<file path="src/rtl/branch_pc_sequencer.sv">
// branch_pc_sequencer
// Owns the fetch PC. Each cycle the next PC is PC+4, the held PC (stall), or a
// taken-branch target computed as BranchPC + (offset << 2). A taken branch that
// resolves while the pipeline is stalled is parked in pend_target_q and applied
// at the first unstalled cycle. The flush/redirect lines are combinational so
// they act on the same edge that loads the new PC.
//
// Ports
//   clk_i            system clock, rising edge
//   rst_ni           asynchronous active-low reset
//   stall_i          load-use hazard: hold PC
//   branch_valid_i   EX stage holds a branch resolving this cycle
//   branch_taken_i   branch condition true (qualified by branch_valid_i)
//   branch_pc_i      PC+4 of the resolving branch
//   branch_offset_i  sign-extended immediate in word units
//   pc_o             current fetch address (registered)
//   pc_plus4_o       pc_o + 4
//   flush_ifid_o     clear IF/ID at the coming edge
//   flush_idex_o     clear ID/EX at the coming edge
//   redirect_o       PC loads a branch target at the coming edge
//   branch_count_o   saturating count of accepted branches
//   taken_count_o    saturating count of accepted taken branches
//   pending_o        debug view of the FSM: 1 while a target is parked
//
// Handshake: branch_valid_i is a one-cycle qualifier with no back-pressure; a
// branch is accepted in the cycle it is presented if the FSM is in RUN, and is
// ignored (wrong path) while PENDING.
module branch_pc_sequencer #(
  parameter logic [31:0] RESET_PC = 32'h0000_0000,
  parameter int          CNT_W    = 16
) (
  input  logic             clk_i,
  input  logic             rst_ni,
  input  logic             stall_i,
  input  logic             branch_valid_i,
  input  logic             branch_taken_i,
  input  logic [31:0]      branch_pc_i,
  input  logic [31:0]      branch_offset_i,
  output logic [31:0]      pc_o,
  output logic [31:0]      pc_plus4_o,
  output logic             flush_ifid_o,
  output logic             flush_idex_o,
  output logic             redirect_o,
  output logic [CNT_W-1:0] branch_count_o,
  output logic [CNT_W-1:0] taken_count_o,
  output logic             pending_o
);

  typedef enum logic {
    RUN     = 1'b0,
    PENDING = 1'b1
  } state_e;

  localparam logic [CNT_W-1:0] CNT_ONE = {{(CNT_W-1){1'b0}}, 1'b1};

  state_e           state_q, state_d;
  logic [31:0]      pc_q, pc_d;
  logic [31:0]      pend_target_q, pend_target_d;
  logic [CNT_W-1:0] branch_cnt_q, branch_cnt_d;
  logic [CNT_W-1:0] taken_cnt_q, taken_cnt_d;

  logic [31:0] target;
  logic        accept;
  logic        taken;
  logic        redirect;

  // Word-scaled target; wraps modulo 2^32.
  assign target = branch_pc_i + (branch_offset_i << 2);
  assign accept = (state_q == RUN) && branch_valid_i;
  assign taken  = accept && branch_taken_i;

  // Gated by rst_ni so the lines stay low for the whole reset interval even
  // if the inputs would otherwise request a redirect.
  assign redirect = rst_ni && !stall_i && (taken || (state_q == PENDING));

  always_comb begin
    state_d       = state_q;
    pc_d          = pc_q;
    pend_target_d = pend_target_q;
    branch_cnt_d  = branch_cnt_q;
    taken_cnt_d   = taken_cnt_q;

    if (state_q == RUN) begin
      if (taken) begin
        if (stall_i) begin
          pend_target_d = target;
          state_d       = PENDING;
        end else begin
          pc_d = target;
        end
      end else if (!stall_i) begin
        pc_d = pc_q + 32'd4;
      end
    end else if (!stall_i) begin
      pc_d    = pend_target_q;
      state_d = RUN;
    end

    // Counters saturate at all-ones.
    if (accept && (branch_cnt_q != '1)) begin
      branch_cnt_d = branch_cnt_q + CNT_ONE;
    end
    if (taken && (taken_cnt_q != '1)) begin
      taken_cnt_d = taken_cnt_q + CNT_ONE;
    end
  end

  always_ff @(posedge clk_i or negedge rst_ni) begin
    if (!rst_ni) begin
      state_q       <= RUN;
      pc_q          <= RESET_PC;
      pend_target_q <= 32'h0000_0000;
      branch_cnt_q  <= '0;
      taken_cnt_q   <= '0;
    end else begin
      state_q       <= state_d;
      pc_q          <= pc_d;
      pend_target_q <= pend_target_d;
      branch_cnt_q  <= branch_cnt_d;
      taken_cnt_q   <= taken_cnt_d;
    end
  end

  assign pc_o           = pc_q;
  assign pc_plus4_o     = pc_q + 32'd4;
  assign redirect_o     = redirect;
  assign flush_ifid_o   = redirect;
  assign flush_idex_o   = redirect;
  assign branch_count_o = branch_cnt_q;
  assign taken_count_o  = taken_cnt_q;
  assign pending_o      = (state_q == PENDING);

endmodule

</file>
<file path="config.mk">
export PLATFORM = ihp-sg13g2
export DESIGN_NAME = branch_pc_sequencer
export DESIGN_NICKNAME = d
export VERILOG_FILES = /design/src/rtl/branch_pc_sequencer.sv
export SDC_FILE = /design/constraint.sdc
export NUM_CORES = 1
export LEC_CHECK = 0
export ABC_CLOCK_PERIOD_IN_PS = 2900
export BUFFER_PORTS_ARGS = -buffer_cell sg13g2_buf_2
export CAP_MARGIN = 20
export CORE_AREA = 20 20 164 167
export CTS_BUF_LIST = sg13g2_buf_2
export DETAILED_ROUTE_END_ITERATION = 10
export DIE_AREA = 0 0 184 187
export PLACE_DENSITY = 0.84
export SETUP_SLACK_MARGIN = 0.05
export SKIP_LAST_GASP = 1
export SLEW_MARGIN = 30
export SYNTH_ARGS = -nofsm -noshare
export SYNTH_HDL_FRONTEND = slang
export SYNTH_SLANG_ARGS = --single-unit
</file>
<file path="constraint.sdc">
create_clock -name clk_i -period 2.9 [get_ports clk_i]
set_clock_uncertainty 0.15 [all_clocks]
set_input_delay 0.58 -clock clk_i [delete_from_list [all_inputs] [get_ports clk_i]]
set_output_delay 0.58 -clock clk_i [all_outputs]
set_load 0.01 [all_outputs]
</file>
<file path="ihp-sg13g2_excerpts/config.mk">
# Some lines of ihp-sg13g2/config.mk
# A value set with ?= is a default, which the design's own settings replace.
export DONT_USE_CELLS += \
sg13g2_lgcp_1 \
sg13g2_sighold \
sg13g2_slgcp_1 \
sg13g2_dfrbp_2
export IO_PLACER_V ?= Metal2
export IO_PLACER_H ?= Metal3
export CORE_MARGIN ?= 17.5
export PLACE_DENSITY ?= 0.65
export MIN_ROUTING_LAYER    ?= Metal2
export MAX_ROUTING_LAYER    ?= Metal5
</file>
<file path="ihp-sg13g2_excerpts/tech.lef">
# Some lines of ihp-sg13g2/lef/sg13g2_tech.lef
LAYER Metal1
  TYPE ROUTING ;
  DIRECTION HORIZONTAL ;
  PITCH 0.42 ;
  WIDTH 0.16 ;
END Metal1
LAYER Metal2
  TYPE ROUTING ;
  DIRECTION VERTICAL ;
  PITCH 0.48 ;
  WIDTH 0.20 ;
END Metal2
LAYER Metal3
  TYPE ROUTING ;
  DIRECTION HORIZONTAL ;
  PITCH 0.42 ;
  WIDTH 0.20 ;
END Metal3
LAYER Metal4
  TYPE ROUTING ;
  DIRECTION VERTICAL ;
  PITCH 0.48 ;
  WIDTH 0.20 ;
END Metal4
LAYER Metal5
  TYPE ROUTING ;
  DIRECTION HORIZONTAL ;
  PITCH 0.42 ;
  WIDTH 0.20 ;
END Metal5
# Some lines of ihp-sg13g2/lef/sg13g2_stdcell.lef
SITE CoreSite
  CLASS CORE ;
  SIZE 0.48 BY 3.78 ;
END CoreSite
</file>
<file path="ihp-sg13g2_excerpts/setRC.tcl">
# Some lines of ihp-sg13g2/setRC.tcl
# kohm/um and pF/um, for estimates until the routed wires are extracted.
set_layer_rc -layer Metal2 -resistance 2.53519E-03 -capacitance 1.69121E-04
set_layer_rc -layer Metal3 -resistance 1.54329E-03 -capacitance 1.82832E-04
set_layer_rc -layer Metal4 -resistance 6.31424E-04 -capacitance 1.66454E-04
set_layer_rc -layer Metal5 -resistance 6.84051E-04 -capacitance 8.57431E-05
set_wire_rc -signal -resistance 2.07259E-03 -capacitance 1.73072E-04
set_wire_rc -clock -resistance 2.48603E-03 -capacitance 1.44812E-04
</file>
<file path="ihp-sg13g2_excerpts/cells.lib">
/* Parts of the Liberty data used for synthesis and timing (excerpt, values as in the source). It
   holds, for a selection of cell families, the type with the most instances after synthesis (run
   1). It also covers part of the worst setup path after layout (run 1). Some of that path's arcs
   have their delay table, with only the index points near the path's slews and loads. Other cells,
   attributes and tables are omitted. */
/* ihp-sg13g2/lib/sg13g2_stdcell_typ_1p20V_25C.lib */
library (sg13g2_stdcell_typ_1p20V_25C) {
  delay_model : table_lookup;
  capacitive_load_unit (1,pf);
  leakage_power_unit : "1pW";
  time_unit : "1ns";
  voltage_unit : "1V";
  nom_temperature : 25;
  nom_voltage : 1.2;
  operating_conditions (sg13g2_stdcell_typ_1p20V_25C) {
    process : 1;
    temperature : 25;
    voltage : 1.2;
  }
  lu_table_template (TIMING_DELAY_7x7ds1) {
    variable_1 : input_net_transition;
    variable_2 : total_output_net_capacitance;
  }
  cell (sg13g2_and4_1) {
    area : 14.5152;
    pin (X) {
      direction : "output";
      function : "(A*B*C*D)";
      timing () {
        related_pin : "A";
        timing_sense : positive_unate;
        timing_type : combinational;
        cell_rise (TIMING_DELAY_7x7ds1) {
          index_1 ("0.0186, 0.0966, 0.174, 0.3294");
          index_2 ("0.001, 0.0234, 0.039");
          values ( \
            "0.113783, 0.19665, 0.242218", \
            "0.14386, 0.227413, 0.2729", \
            "0.168425, 0.252895, 0.298685", \
            "0.205512, 0.291996, 0.338017" \
          );
        }
      }
    }
    pin (A) {
      direction : "input";
      capacitance : 0.00236977;
    }
    pin (B) {
      direction : "input";
      capacitance : 0.00249579;
    }
    pin (C) {
      direction : "input";
      capacitance : 0.00249119;
    }
    pin (D) {
      direction : "input";
      capacitance : 0.00249915;
    }
  }
  cell (sg13g2_buf_2) {
    area : 9.072;
    pin (X) {
      direction : "output";
      function : "A";
      timing () {
        related_pin : "A";
        timing_sense : positive_unate;
        timing_type : combinational;
        cell_fall (TIMING_DELAY_7x7ds1) {
          index_1 ("0.0186, 0.0966");
          index_2 ("0.001, 0.0468");
          values ( \
            "0.0610477, 0.122568", \
            "0.0973287, 0.160149" \
          );
        }
      }
    }
    pin (A) {
      direction : "input";
      capacitance : 0.00261926;
    }
  }
  cell (sg13g2_dfrbpq_1) {
    area : 48.9888;
    cell_leakage_power : 510.516;
    pin (Q) {
      direction : "output";
      function : "IQ";
    }
    pin (CLK) {
      direction : "input";
      capacitance : 0.00276968;
    }
    pin (D) {
      direction : "input";
      capacitance : 0.00141962;
    }
    pin (RESET_B) {
      direction : "input";
      capacitance : 0.00508666;
    }
    ff (IQ,IQN) {
      clear : "RESET_B'";
      clocked_on : "CLK";
      next_state : "D";
    }
  }
  cell (sg13g2_dfrbpq_2) {
    area : 50.8032;
    pin (Q) {
      direction : "output";
      function : "IQ";
      timing () {
        related_pin : "CLK";
        timing_sense : non_unate;
        timing_type : rising_edge;
        cell_rise (TIMING_DELAY_7x7ds1) {
          index_1 ("0.0186, 0.0966");
          index_2 ("0.001, 0.0468, 0.078");
          values ( \
            "0.167479, 0.239245, 0.282804", \
            "0.205028, 0.276785, 0.320311" \
          );
        }
      }
    }
    pin (CLK) {
      direction : "input";
      capacitance : 0.00277906;
    }
    pin (D) {
      direction : "input";
      capacitance : 0.00142328;
    }
    pin (RESET_B) {
      direction : "input";
      capacitance : 0.00513072;
    }
    ff (IQ,IQN) {
      clear : "RESET_B'";
      clocked_on : "CLK";
      next_state : "D";
    }
  }
  cell (sg13g2_nand2_1) {
    area : 7.2576;
    cell_leakage_power : 81.2456;
    pin (Y) {
      direction : "output";
      function : "!(A*B)";
    }
    pin (A) {
      direction : "input";
      capacitance : 0.00288593;
    }
    pin (B) {
      direction : "input";
      capacitance : 0.00297812;
    }
  }
  cell (sg13g2_nand2_2) {
    area : 10.8864;
    pin (Y) {
      direction : "output";
      function : "!(A*B)";
      timing () {
        related_pin : "B";
        timing_sense : negative_unate;
        timing_type : combinational;
        cell_fall (TIMING_DELAY_7x7ds1) {
          index_1 ("0.0186, 0.0966");
          index_2 ("0.001, 0.0468");
          values ( \
            "0.0335398, 0.133185", \
            "0.0573555, 0.170153" \
          );
        }
      }
    }
    pin (A) {
      direction : "input";
      capacitance : 0.00559162;
    }
    pin (B) {
      direction : "input";
      capacitance : 0.00571313;
    }
  }
  cell (sg13g2_nor4_2) {
    area : 21.7728;
    pin (Y) {
      direction : "output";
      function : "!(A+B+C+D)";
      timing () {
        related_pin : "C";
        timing_sense : negative_unate;
        timing_type : combinational;
        cell_rise (TIMING_DELAY_7x7ds1) {
          index_1 ("0.0966, 0.174");
          index_2 ("0.001, 0.0468");
          values ( \
            "0.115165, 0.392629", \
            "0.13108, 0.416917" \
          );
        }
      }
    }
    pin (A) {
      direction : "input";
      capacitance : 0.00575888;
    }
    pin (B) {
      direction : "input";
      capacitance : 0.00571716;
    }
    pin (C) {
      direction : "input";
      capacitance : 0.00567206;
    }
    pin (D) {
      direction : "input";
      capacitance : 0.00553397;
    }
  }
  cell (sg13g2_o21ai_1) {
    area : 9.072;
    cell_leakage_power : 126.64;
    pin (Y) {
      direction : "output";
      function : "!((A1+A2)*B1)";
    }
    pin (A1) {
      direction : "input";
      capacitance : 0.00337155;
    }
    pin (A2) {
      direction : "input";
      capacitance : 0.0033406;
    }
    pin (B1) {
      direction : "input";
      capacitance : 0.00320963;
    }
  }
  cell (sg13g2_xnor2_1) {
    area : 14.5152;
    cell_leakage_power : 194.767;
    pin (Y) {
      direction : "output";
      function : "!(A^B)";
    }
    pin (A) {
      direction : "input";
      capacitance : 0.00562179;
    }
    pin (B) {
      direction : "input";
      capacitance : 0.00508831;
    }
  }
}
</file>
The excerpt's cells in the synthesized netlist (run 1).
Instances and area: dfrbpq_1 (count 97, total area 4751.9 um^2); o21ai_1 (count 93, total area 843.7 um^2); xnor2_1 (count 79, total area 1146.7 um^2); nand2_1 (count 76, total area 551.6 um^2); and4_1 (count 8, total area 116.1 um^2); buf_2 (count 2, total area 18.1 um^2); nor4_2 (count 1, total area 21.8 um^2); nand2_2 (count 1, total area 10.9 um^2); types not in the excerpt (23) (count 382, total area 3952.5 um^2); all cells (count 739, total area 11413.3 um^2).

Slew, load and delay along the final worst setup path (run 1). Extracted parasitics: loads include the wires, and delays are computed at the effective capacitance, not at the whole load.

Kind: reg2out. Launch clock arrival: 0.3480 ns.

Arcs: dfrbpq_2 (pins CLK -> Q, edges rise -> rise, input wire delay 0.0000 ns, slew at the input 0.0770 ns, fanout 2, output load 0.0075 pF, arc delay 0.2057 ns); and4_1 (pins D -> X, edges rise -> rise, input wire delay 0.0000 ns, slew at the input 0.0304 ns, fanout 2, output load 0.0121 pF, arc delay 0.1849 ns); nand4_1 (pins D -> Y, edges rise -> fall, input wire delay 0.0002 ns, slew at the input 0.0718 ns, fanout 2, output load 0.0113 pF, arc delay 0.1832 ns); nor4_2 (pins C -> Y, edges fall -> rise, input wire delay 0.0002 ns, slew at the input 0.1614 ns, fanout 2, output load 0.0179 pF, arc delay 0.2335 ns); and4_1 (pins A -> X, edges rise -> rise, input wire delay 0.0004 ns, slew at the input 0.2112 ns, fanout 2, output load 0.0126 pF, arc delay 0.2213 ns); and4_1 (pins C -> X, edges rise -> rise, input wire delay 0.0002 ns, slew at the input 0.0768 ns, fanout 2, output load 0.0097 pF, arc delay 0.1890 ns); and3_2 (pins C -> X, edges rise -> rise, input wire delay 0.0001 ns, slew at the input 0.0636 ns, fanout 2, output load 0.0078 pF, arc delay 0.1556 ns); and4_1 (pins A -> X, edges rise -> rise, input wire delay 0.0001 ns, slew at the input 0.0442 ns, fanout 2, output load 0.0086 pF, arc delay 0.1518 ns); and2_2 (pins A -> X, edges rise -> rise, input wire delay 0.0001 ns, slew at the input 0.0589 ns, fanout 3, output load 0.0233 pF, arc delay 0.1386 ns); nand2_2 (pins B -> Y, edges rise -> fall, input wire delay 0.0005 ns, slew at the input 0.0636 ns, fanout 2, output load 0.0107 pF, arc delay 0.0701 ns); xnor2_1 (pins B -> Y, edges fall -> fall, input wire delay 0.0001 ns, slew at the input 0.0584 ns, fanout 1, output load 0.0046 pF, arc delay 0.1031 ns); buf_2 (pins A -> X, edges fall -> fall, input wire delay 0.0000 ns, slew at the input 0.0511 ns, fanout 1, output load 0.0190 pF, arc delay 0.1003 ns).

Data arrival time: 2.2876 ns. Data required time: 2.1700 ns. Slack: -0.1176 ns.

==> impl_results.md, run 1 <==
* Status: finished with violations
* Failing checks: fanout limit, setup timing
* Core Area at 20620 um2
* Seq/Total Area, Yosys at 0.4163
* Setup TNS at -0.1991 ns
* Syn Inst Count at 739
* Port Buffers at 166
* Starting Density at 0.5537
* End-of-flow core utilization at 0.6465
* Antenna fix cells at 0
* #FFs+latches synth at 97
* RSZ-0062 raised after global routing: true
* Synth unique cells at 31
* Worst-Margin Slew at 0.2954 ns
* Top Layer Used: Metal4
* TritonRoute pass-1 iters at 4
* H-tree depth at 4
* Dominant synthesized flop cell: dfrbpq_1
* Crit Reg-Reg Endpoint: pc_o[31]
* Routed wire length at 24060 um
* Share of cells above drive strength 1 at 0.1990
* First-pass GRT wire length at 36240 um
* Cell mode on critical path: and4_1
* Synth cell count leaders: dfrbpq_1 (97), o21ai_1 (93), xnor2_1 (79)
* Max-fanout violation count at 1
* Worst slew margin at 0.8822
* Final setup fails at 2
* Hold slack final at 0.1457 ns
* Power Total at 4.005 mW
* Hold Buf Count CTS at 0
* Post-DRT Antenna Nets at 0
* Reg2Reg Depth at 14
* Clk Latency, worst-skew pair at 0.35 ns
* CP bufs+invs at 1
* Finished Cell Area at 13330 um2
* Slowest library cell on the worst path: nor4_2
* Final cell count without fillers at 970
* Crit path max-delay family: simple AND/OR/NAND/NOR gates
* GPL Wtd Cong at 0.5643
* Metal3 WL at 10610 um
* CP required at 2.17 ns
* Worst setup EP type: output port
* Initial antenna violation count at 0
* Vias at 5696
* Synthesized area per cell at 15.45 um2
* Worst setup margin at -0.1176 ns
* CP Cell Sequence: and4_1 > nand4_1 > nor4_2 > and4_1 > and4_1 > and3_2 > and4_1 > and2_2 > nand2_2 > xnor2_1 > buf_2
* Period minus WS final at 3.018 ns
* Filler cells at 1047
* Cell taking the most area after synthesis: dfrbpq_1
* CP peak stage delay at 0.23 ns
* Tcrit/Tclk final at 1.041
* Nets at 1026
* Vias in the first global route at 5524
* WL Metal4 at 656 um
* Area grow syn2layout at 16.77%
* Cts bufs inserted at 17
* CP Depth at 11
* Iter 0 DRT Violations at 356
* Worst Path Arrival at 2.29 ns
* Clock-pin slew on the worst setup and hold paths at 0.08 ns
* Post-Syn Area at 11410 um2
* Max-cap violation count at 0
* Reg2reg setup slack at 0.44 ns
* Clk root buf: buf_2
* Count leader, synth: dfrbpq_1
* Clock sinks at 97
* Synthesized Nets at 808
* Total global-route track usage at 0.09229
* CTS tree: done
* YS warnings at 1
* Placed Instances at 920
* DR DRC count at 0
* CP Launch Type: flop
* Metal2 wire length at 12790 um
* Die height at 187 um
* Lkg Pwr at 531.8 nW
* DP Wirelength at 19500 um
* Pwr/cell area at 300.5 nW/um2
* I/O pins at 169
* GRT overflow at 0
* Row count at 38
* Clock Path Buffers at 2
* Crit path kind: reg -> out
* CP Max Fanout at 3
* Min-delay src: pend_target_q[12]
* Top post-synthesis cells by area: dfrbpq_1 (42%), xnor2_1 (10%), o21ai_1 (7.4%)
* Max-slew violation count at 0
* Largest net degree at the start of global routing at 17
* Worst Hold End: pend_target_q[12]
* Chip width at 184 um
* Max Freq at 331.4 MHz
* WL/cell at 24.80 um
* Hold path depth at 2
* Total die area at 34410 um2
* Via-to-Cell Ratio at 5.872
* Worst flop-to-flop path startpoint: pc_o[5]
* Hold Crit Class: reg -> reg
* Area after DPL at 12940 um2
* Tap cells at 0
* Placement Setup Slack at -0.02111 ns
* Post-synth top area share at 0.4163
* Final Hold Fails at 0
* VDD IR max at 0.005635 V
[state kept, by name (all words and copies together), names as in the netlist]
register	cells
pc_o	32
pend_target_q	32
branch_count_o	16
taken_count_o	16
pending_o	1
[worst max path at each step]
stage                        endpoint  slack, ns                from
floorplan              pc_plus4_o[31]       0.03             pc_o[2]
global placement    pend_target_q[29]     -0.004  branch_offset_i[1]
detailed placement  pend_target_q[29]      -0.02  branch_offset_i[1]
CTS                    pc_plus4_o[31]      -0.13             pc_o[2]
global route           pc_plus4_o[31]      -0.32             pc_o[4]
finish                 pc_plus4_o[31]      -0.12             pc_o[5]
[final cells by class]
type	count	area [um2]	area share
clock buffer	17	154.2	0.01157
clock inverter	15	81.65	0.006126
inverter	35	190.5	0.01429
multi-input combinational	554	5997	0.4499
sequential	97	4759	0.3571
timing repair buffer	252	2146	0.1610
[worst min-delay path, cell delays in order, from the launching register on]
cell,delay (ns)
dfrbpq_1,0.20
nand2_1,0.04
o21ai_1,0.04
[per-layer routing]
layer / global-route usage / up-vias
Metal5: 0 / -
Metal4: 0.0002690 / 0
Metal3: 0.1431 / 112
Metal2: 0.2379 / 2539
Metal1: - / 3045
[cell usage in the layout, fill, tap and decap left out, drive strengths merged]
master	Yosys	layout
a21o	15	15
a21oi	34	34
a221oi	17	17
a22oi	29	29
and2	15	15
and3	9	9
and4	8	8
buf	53	269
dfrbpq	97	97
inv	35	50
mux2	25	25
nand2	77	77
nand2b	7	7
nand3	23	23
nand3b	1	1
nand4	6	6
nor2	48	48
nor2b	6	6
nor3	13	13
nor4	1	1
o21ai	93	93
or2	5	5
or3	4	4
xnor2	79	79
xor2	39	39
[kinds of logic (layout without fill, tap and decap cells)]
logic type	count (synthesis)	count (layout)	share of synthesized area
muxes	25	25	0.03974
xor gates and xnor gates	118	118	0.1501
buffers and inverters	88	319	0.05850
AOI/OAI and AO/OA	188	188	0.1673
and+or+nand+nor	223	223	0.1680
DFF	97	97	0.4163
[report_power, final]
part           switching [mW]  total (mW)  internal, mW
Combinational           0.587        1.13         0.544
Sequential              0.202        2.46          2.25
Clock                   0.289       0.420         0.130
Total                    1.08        4.01          2.93
[repair_timing]
item,CTS,global route
setup buffers,13,8
endpoints found under the setup margin,5,9
gates cloned,0,0
gates resized for setup,2,2
pin swaps,8,7
Power figures use the tool's default switching activity.
==> run 2: changes to the inputs <==
CORE_AREA = 20 20 184 187   (was 20 20 164 167)
DIE_AREA = 0 0 204 207   (was 0 0 184 187)
PLACE_DENSITY = 0.67   (was 0.84)
==> impl_results.md, run 2 (synthesis results as in run 1) <==
* Pwr/cell area at 299.1 nW/um2 (-0.46%)
* Worst setup EP type: output port
* Worst slew margin at 0.8491 (-0.03315)
* H-tree depth at 4 (unchanged)
* Cts bufs inserted at 17 (unchanged)
* Cell mode on critical path: and4_1
* WL/cell at 25.42 um (+2.5%)
* CP peak stage delay at 0.22 ns (about the same)
* CP Cell Sequence: and4_2 > nand4_1 > nor4_2 > and4_1 > and4_1 > and3_2 > and4_1 > and2_2 > nand2_2 > xnor2_1 > buf_2
* Max-fanout violation count at 1 (unchanged)
* Lkg Pwr at 882.8 nW (+66%)
* Clock-pin slew on the worst setup and hold paths at 0.07 ns (about the same)
* Clk root buf: buf_2
* End-of-flow core utilization at 0.5074 (-0.1391)
* Row count at 43 (+13%)
* Tap cells at 0 (unchanged)
* Total global-route track usage at 0.07944 (-0.01285)
* Period minus WS final at 2.988 ns (-0.02967 ns)
* Placement Setup Slack at -0.1145 ns (-0.09340 ns)
* Largest net degree at the start of global routing at 17 (unchanged)
* Nets at 1048 (+2.1%)
* DP Wirelength at 20230 um (+3.8%)
* Vias in the first global route at 5872 (+6.3%)
* Final Hold Fails at 0 (unchanged)
* Clk Latency, worst-skew pair at 0.35 ns (about the same)
* Share of cells above drive strength 1 at 0.1986 (-0.0003804)
* Crit path kind: reg -> out
* CTS tree: done
* Chip width at 204 um (+11%)
* VDD IR max at 0.004798 V (-15%)
* Status: finished with violations
* Final setup fails at 4 (+2)
* CP Launch Type: flop
* Clock Path Buffers at 2 (unchanged)
* Max-cap violation count at 0 (unchanged)
* Worst-Margin Slew at 0.3785 ns (+0.08312 ns)
* Multi-input logic area at 6000 um2 (about the same)
* Area grow syn2layout at 18.26%
* Vias at 5720 (+0.42%)
* Worst Path Arrival at 2.26 ns (-0.03 ns)
* Most frequent cells in the layout: buf_2 (184), buf_1 (105), dfrbpq_1 (94)
* CP required at 2.17 ns (about the same)
* Tcrit/Tclk final at 1.030 (-0.01023)
* I/O pins at 169 (unchanged)
* Max-slew violation count at 0 (unchanged)
* Die height at 207 um (+11%)
* Max Freq at 334.7 MHz (+0.99%)
* Routed wire length at 25220 um (+4.8%)
* Crit path max-delay family: simple AND/OR/NAND/NOR gates
* TritonRoute pass-1 iters at 4 (unchanged)
* Total die area at 42230 um2 (+23%)
* Iter 0 DRT Violations at 265 (-26%)
* First-pass GRT wire length at 38800 um (+7.1%)
* Clock sinks at 97 (unchanged)
* Port Buffers at 166 (unchanged)
* Core Area at 26600 um2 (+29%)
* RSZ-0062 raised after global routing: true
* Filler cells at 1578 (+51%)
* GPL Wtd Cong at 0.5489 (-2.7%)
* Register area at 4757 um2 (about the same)
* CP Max Fanout at 3 (unchanged)
* Slowest library cell on the worst path: nor4_2
* Via-to-Cell Ratio at 5.766 (-1.8%)
* Hold Crit Class: reg -> reg
* Commonest non-fill, non-tap cell in the layout: buf_2
* CP bufs+invs at 1 (unchanged)
* Post-DRT Antenna Nets at 0 (unchanged)
* Starting Density at 0.4290 (-0.1246)
* Antenna fix cells at 0 (unchanged)
* Failing checks: fanout limit, setup timing
* Initial antenna violation count at 0 (unchanged)
* Worst setup margin at -0.08792 ns (+0.02967 ns)
* GRT overflow at 0 (unchanged)
* DR DRC count at 0 (unchanged)
* Hold Buf Count CTS at 0 (unchanged)
run 2: worst paths after layout:
kind,startpoint,to,slack (ns),cells after the start
worst max-delay path,pc_o[4],pc_plus4_o[31],-0.09,11
worst min-delay path,taken_count_o[5],taken_count_o[5],0.15,1
worst max register to register,pc_o[4],pc_o[28],-0.02,23
worst min register to register,taken_count_o[5],taken_count_o[5],0.15,1
max in group asynchronous,rst_ni,pend_target_q[8],1.34,5
min in group asynchronous,rst_ni,branch_count_o[4],0.33,1
run 2: power by group:
part	internal, mW	total (mW)	switching, mW
combinational	0.560	1.16	0.599
sequential	2.25	2.45	0.199
clock	0.130	0.428	0.297
total	2.94	4.04	1.10
run 2: metal layers:
| metal | global-route usage | up-vias | wire length, um |
|---|---|---|---|
| Metal4 | 0 | 4 | 316 |
| Metal2 | 0.1905 | 2563 | 13090 |
| Metal1 | - | 3085 | - |
| Metal3 | 0.1338 | 68 | 11800 |
| Metal5 | 0 | - | 10 |
run 2: cell type report:
class	count	area share
multi-input combinational	554	0.4445
sequential	97	0.3524
timing repair buffer	274	0.1715
inverter	35	0.01411
clock buffer	17	0.01142
clock inverter	15	0.006048
run 2: metrics by stage:
| step | total power [mW] | instances | hold WS, ns | TNS (ns) | cell area (um2) |
|---|---|---|---|---|---|
| after global placement | 3.618 | 929 | 0.1216 | -0.2891 | 13020 |
| final | 4.038 | 992 | 0.1483 | -0.1909 | 13500 |
| after detailed placement | 3.633 | 929 | 0.1260 | -0.5040 | 13020 |
| after global routing | 4.274 | 992 | 0.1660 | -1.494 | 13500 |
| after CTS | 4.062 | 981 | 0.1490 | -0.1843 | 13400 |
| after floorplan | 3.086 | 739 | 0.1125 | 0 | 11420 |
run 2: timing repair:
action	4_1_cts	5_1_grt
pin swaps	8	8
endpoints found under the setup margin	5	12
gates resized for setup	1	6
setup buffers	21	11
==> run 3: changes to the inputs <==
SETUP_SLACK_MARGIN = 0.4   (was 0.05)
==> impl_results.md, run 3 (synthesis results as in run 1) <==
* Max-fanout violation count at 1 (unchanged)
* Clk Latency, worst-skew pair at 0.35 ns (about the same)
* Tap cells at 0 (unchanged)
* Hold Buf Count CTS at 0 (unchanged)
* Setup crit end: pc_plus4_o[31]
* Chip width at 204 um (unchanged)
* Finished Cell Area at 13700 um2 (+1.5%)
* TritonRoute pass-1 iters at 4 (unchanged)
* Max Freq at 328.9 MHz (-1.7%)
* Clk root buf: buf_2
* CTS tree: done
* Total die area at 42230 um2 (unchanged)
* Cts bufs inserted at 17 (unchanged)
* Final Hold Fails at 0 (unchanged)
* Hold path depth at 2 (+1)
* Clock sinks at 97 (unchanged)
* Row count at 43 (unchanged)
* Nets at 1054 (+0.57%)
* Starting Density at 0.4290 (unchanged)
* Post-DRT Antenna Nets at 0 (unchanged)
* Worst-Margin Slew at 0.3695 ns (-0.008981 ns)
* Most frequent cells in the layout: buf_2 (183), buf_1 (108), dfrbpq_1 (94)
* Lkg Pwr at 876.1 nW (-0.76%)
* Failing checks: fanout limit, setup timing
* Critical path origin: pc_o[5]
* Tcrit/Tclk final at 1.049 (+0.01827)
* Clock Path Buffers at 2 (unchanged)
* Crit path kind: reg -> out
* Pwr/cell area at 296.4 nW/um2 (-0.91%)
* Area after DPL at 13040 um2 (+0.21%)
* Placed Instances at 931 (+0.22%)
* Reg2reg setup slack at 0.52 ns (+0.54 ns)
* Final setup fails at 4 (unchanged)
* Initial antenna violation count at 0 (unchanged)
* Total global-route track usage at 0.07912 (-0.0003228)
* GPL Wtd Cong at 0.5439 (-0.91%)
* Vias at 5815 (+1.7%)
* WL/cell at 25.66 um (+0.93%)
* Iter 0 DRT Violations at 253 (-4.5%)
* First-pass GRT wire length at 38790 um (about the same)
* Port Buffers at 166 (unchanged)
* DR DRC count at 0 (unchanged)
* Die height at 207 um (unchanged)
* Max-cap violation count at 0 (unchanged)
* GRT overflow at 0 (unchanged)
* CP Launch Type: flop
* Antenna fix cells at 0 (unchanged)
* Max-slew violation count at 0 (unchanged)
* Commonest non-fill, non-tap cell in the layout: buf_2
* CP Max Fanout at 3 (unchanged)
* Worst setup margin at -0.1409 ns (-0.05297 ns)
* Hold Crit Class: reg -> reg
* Area grow syn2layout at 20.00%
* Largest net degree at the start of global routing at 17 (unchanged)
* Reg2Reg Depth at 15 (-35%)
* Routed wire length at 25600 um (+1.5%)
* CP required at 2.17 ns (about the same)
* Worst slew margin at 0.8526 (+0.003582)
* Period minus WS final at 3.041 ns (+0.05297 ns)
* Share of cells above drive strength 1 at 0.2124 (+0.01384)
* Setup TNS at -0.2915 ns (-0.1006 ns)
* Clock-pin slew on the worst setup and hold paths at 0.08 ns (about the same)
* Final cell count without fillers at 998 (+0.60%)
* VDD IR max at 0.004531 V (-5.6%)
* Core Area at 26600 um2 (unchanged)
* Worst flop-to-flop path startpoint: pc_o[5]
* Worst Path Arrival at 2.31 ns (+0.05 ns)
* Status: finished with violations
* RSZ-0062 raised after global routing: true
* Crit Reg-Reg Endpoint: pc_o[27]
* I/O pins at 169 (unchanged)
* DP Wirelength at 20470 um (+1.2%)
* Via-to-Cell Ratio at 5.827 (+1.0%)
* H-tree depth at 4 (unchanged)
* Worst setup EP type: output port
* Vias in the first global route at 5839 (-0.56%)
==> run 3: per-stage QoR <==
step	worst slack, ns	hold slack [ns]	total power [mW]	utilization
final	-0.1409	0.1472	4.060	0.5148
after global placement	-0.07722	0.1224	3.629	0.4903
after global routing	-0.3458	0.1575	4.288	0.5148
after floorplan	0.02866	0.1125	3.087	-
after CTS	-0.1833	0.1476	4.066	0.5039
after detailed placement	-0.1317	0.1257	3.648	0.4903
==> run 3: how the worst min path moves through the flow <==
stage / startpoint / endpoint / slack, ns
after floorplan: pend_target_q[3] / pend_target_q[3] / 0.11
after global placement: pend_target_q[18] / pend_target_q[18] / 0.12
after detailed placement: pend_target_q[3] / pend_target_q[3] / 0.13
after CTS: pend_target_q[3] / pend_target_q[3] / 0.15
after global routing: pend_target_q[15] / pend_target_q[15] / 0.16
final: pend_target_q[3] / pend_target_q[3] / 0.15
==> run 3: worst max-delay path, stage by stage, from the launching register on <==
cell and delay [ns]:
dfrbpq_1 0.20, and4_1 0.20, nand4_1 0.19, nor4_2 0.19, and4_1 0.23, and4_1 0.20
and3_2 0.16, and4_1 0.18, and2_2 0.13, nand2_2 0.07, xnor2_1 0.11, buf_2 0.10
==> run 3: report_power, final <==
part	switching, mW	internal [mW]
clock	0.298	0.130
sequential	0.204	2.25
combinational	0.605	0.570
total	1.11	2.95
==> run 3: final cells by class <==
type,instances,area (um2)
clock inverters,15,81.65
inverters,35,196.0
multi-input cells,554,6055
flip-flops and latches,97,4757
clock buffers,17,154.2
repair buffers,280,2453
fillers,1559,12910
==> run 3: metal layers <==
| layer | global-route usage | wire [um] | vias to the layer above |
|---|---|---|---|
| Metal5 | 0 | 0 | - |
| Metal4 | 0 | 370 | 0 |
| Metal3 | 0.1291 | 11670 | 79 |
| Metal2 | 0.1952 | 13560 | 2627 |
| Metal1 | - | - | 3109 |
==> run 3: repair_timing <==
action                     CTS  global route
cloned                       0             0
setup buffers               15            20
resized for setup            6            19
pin swaps                   12            25
setup endpoints to repair   26            30
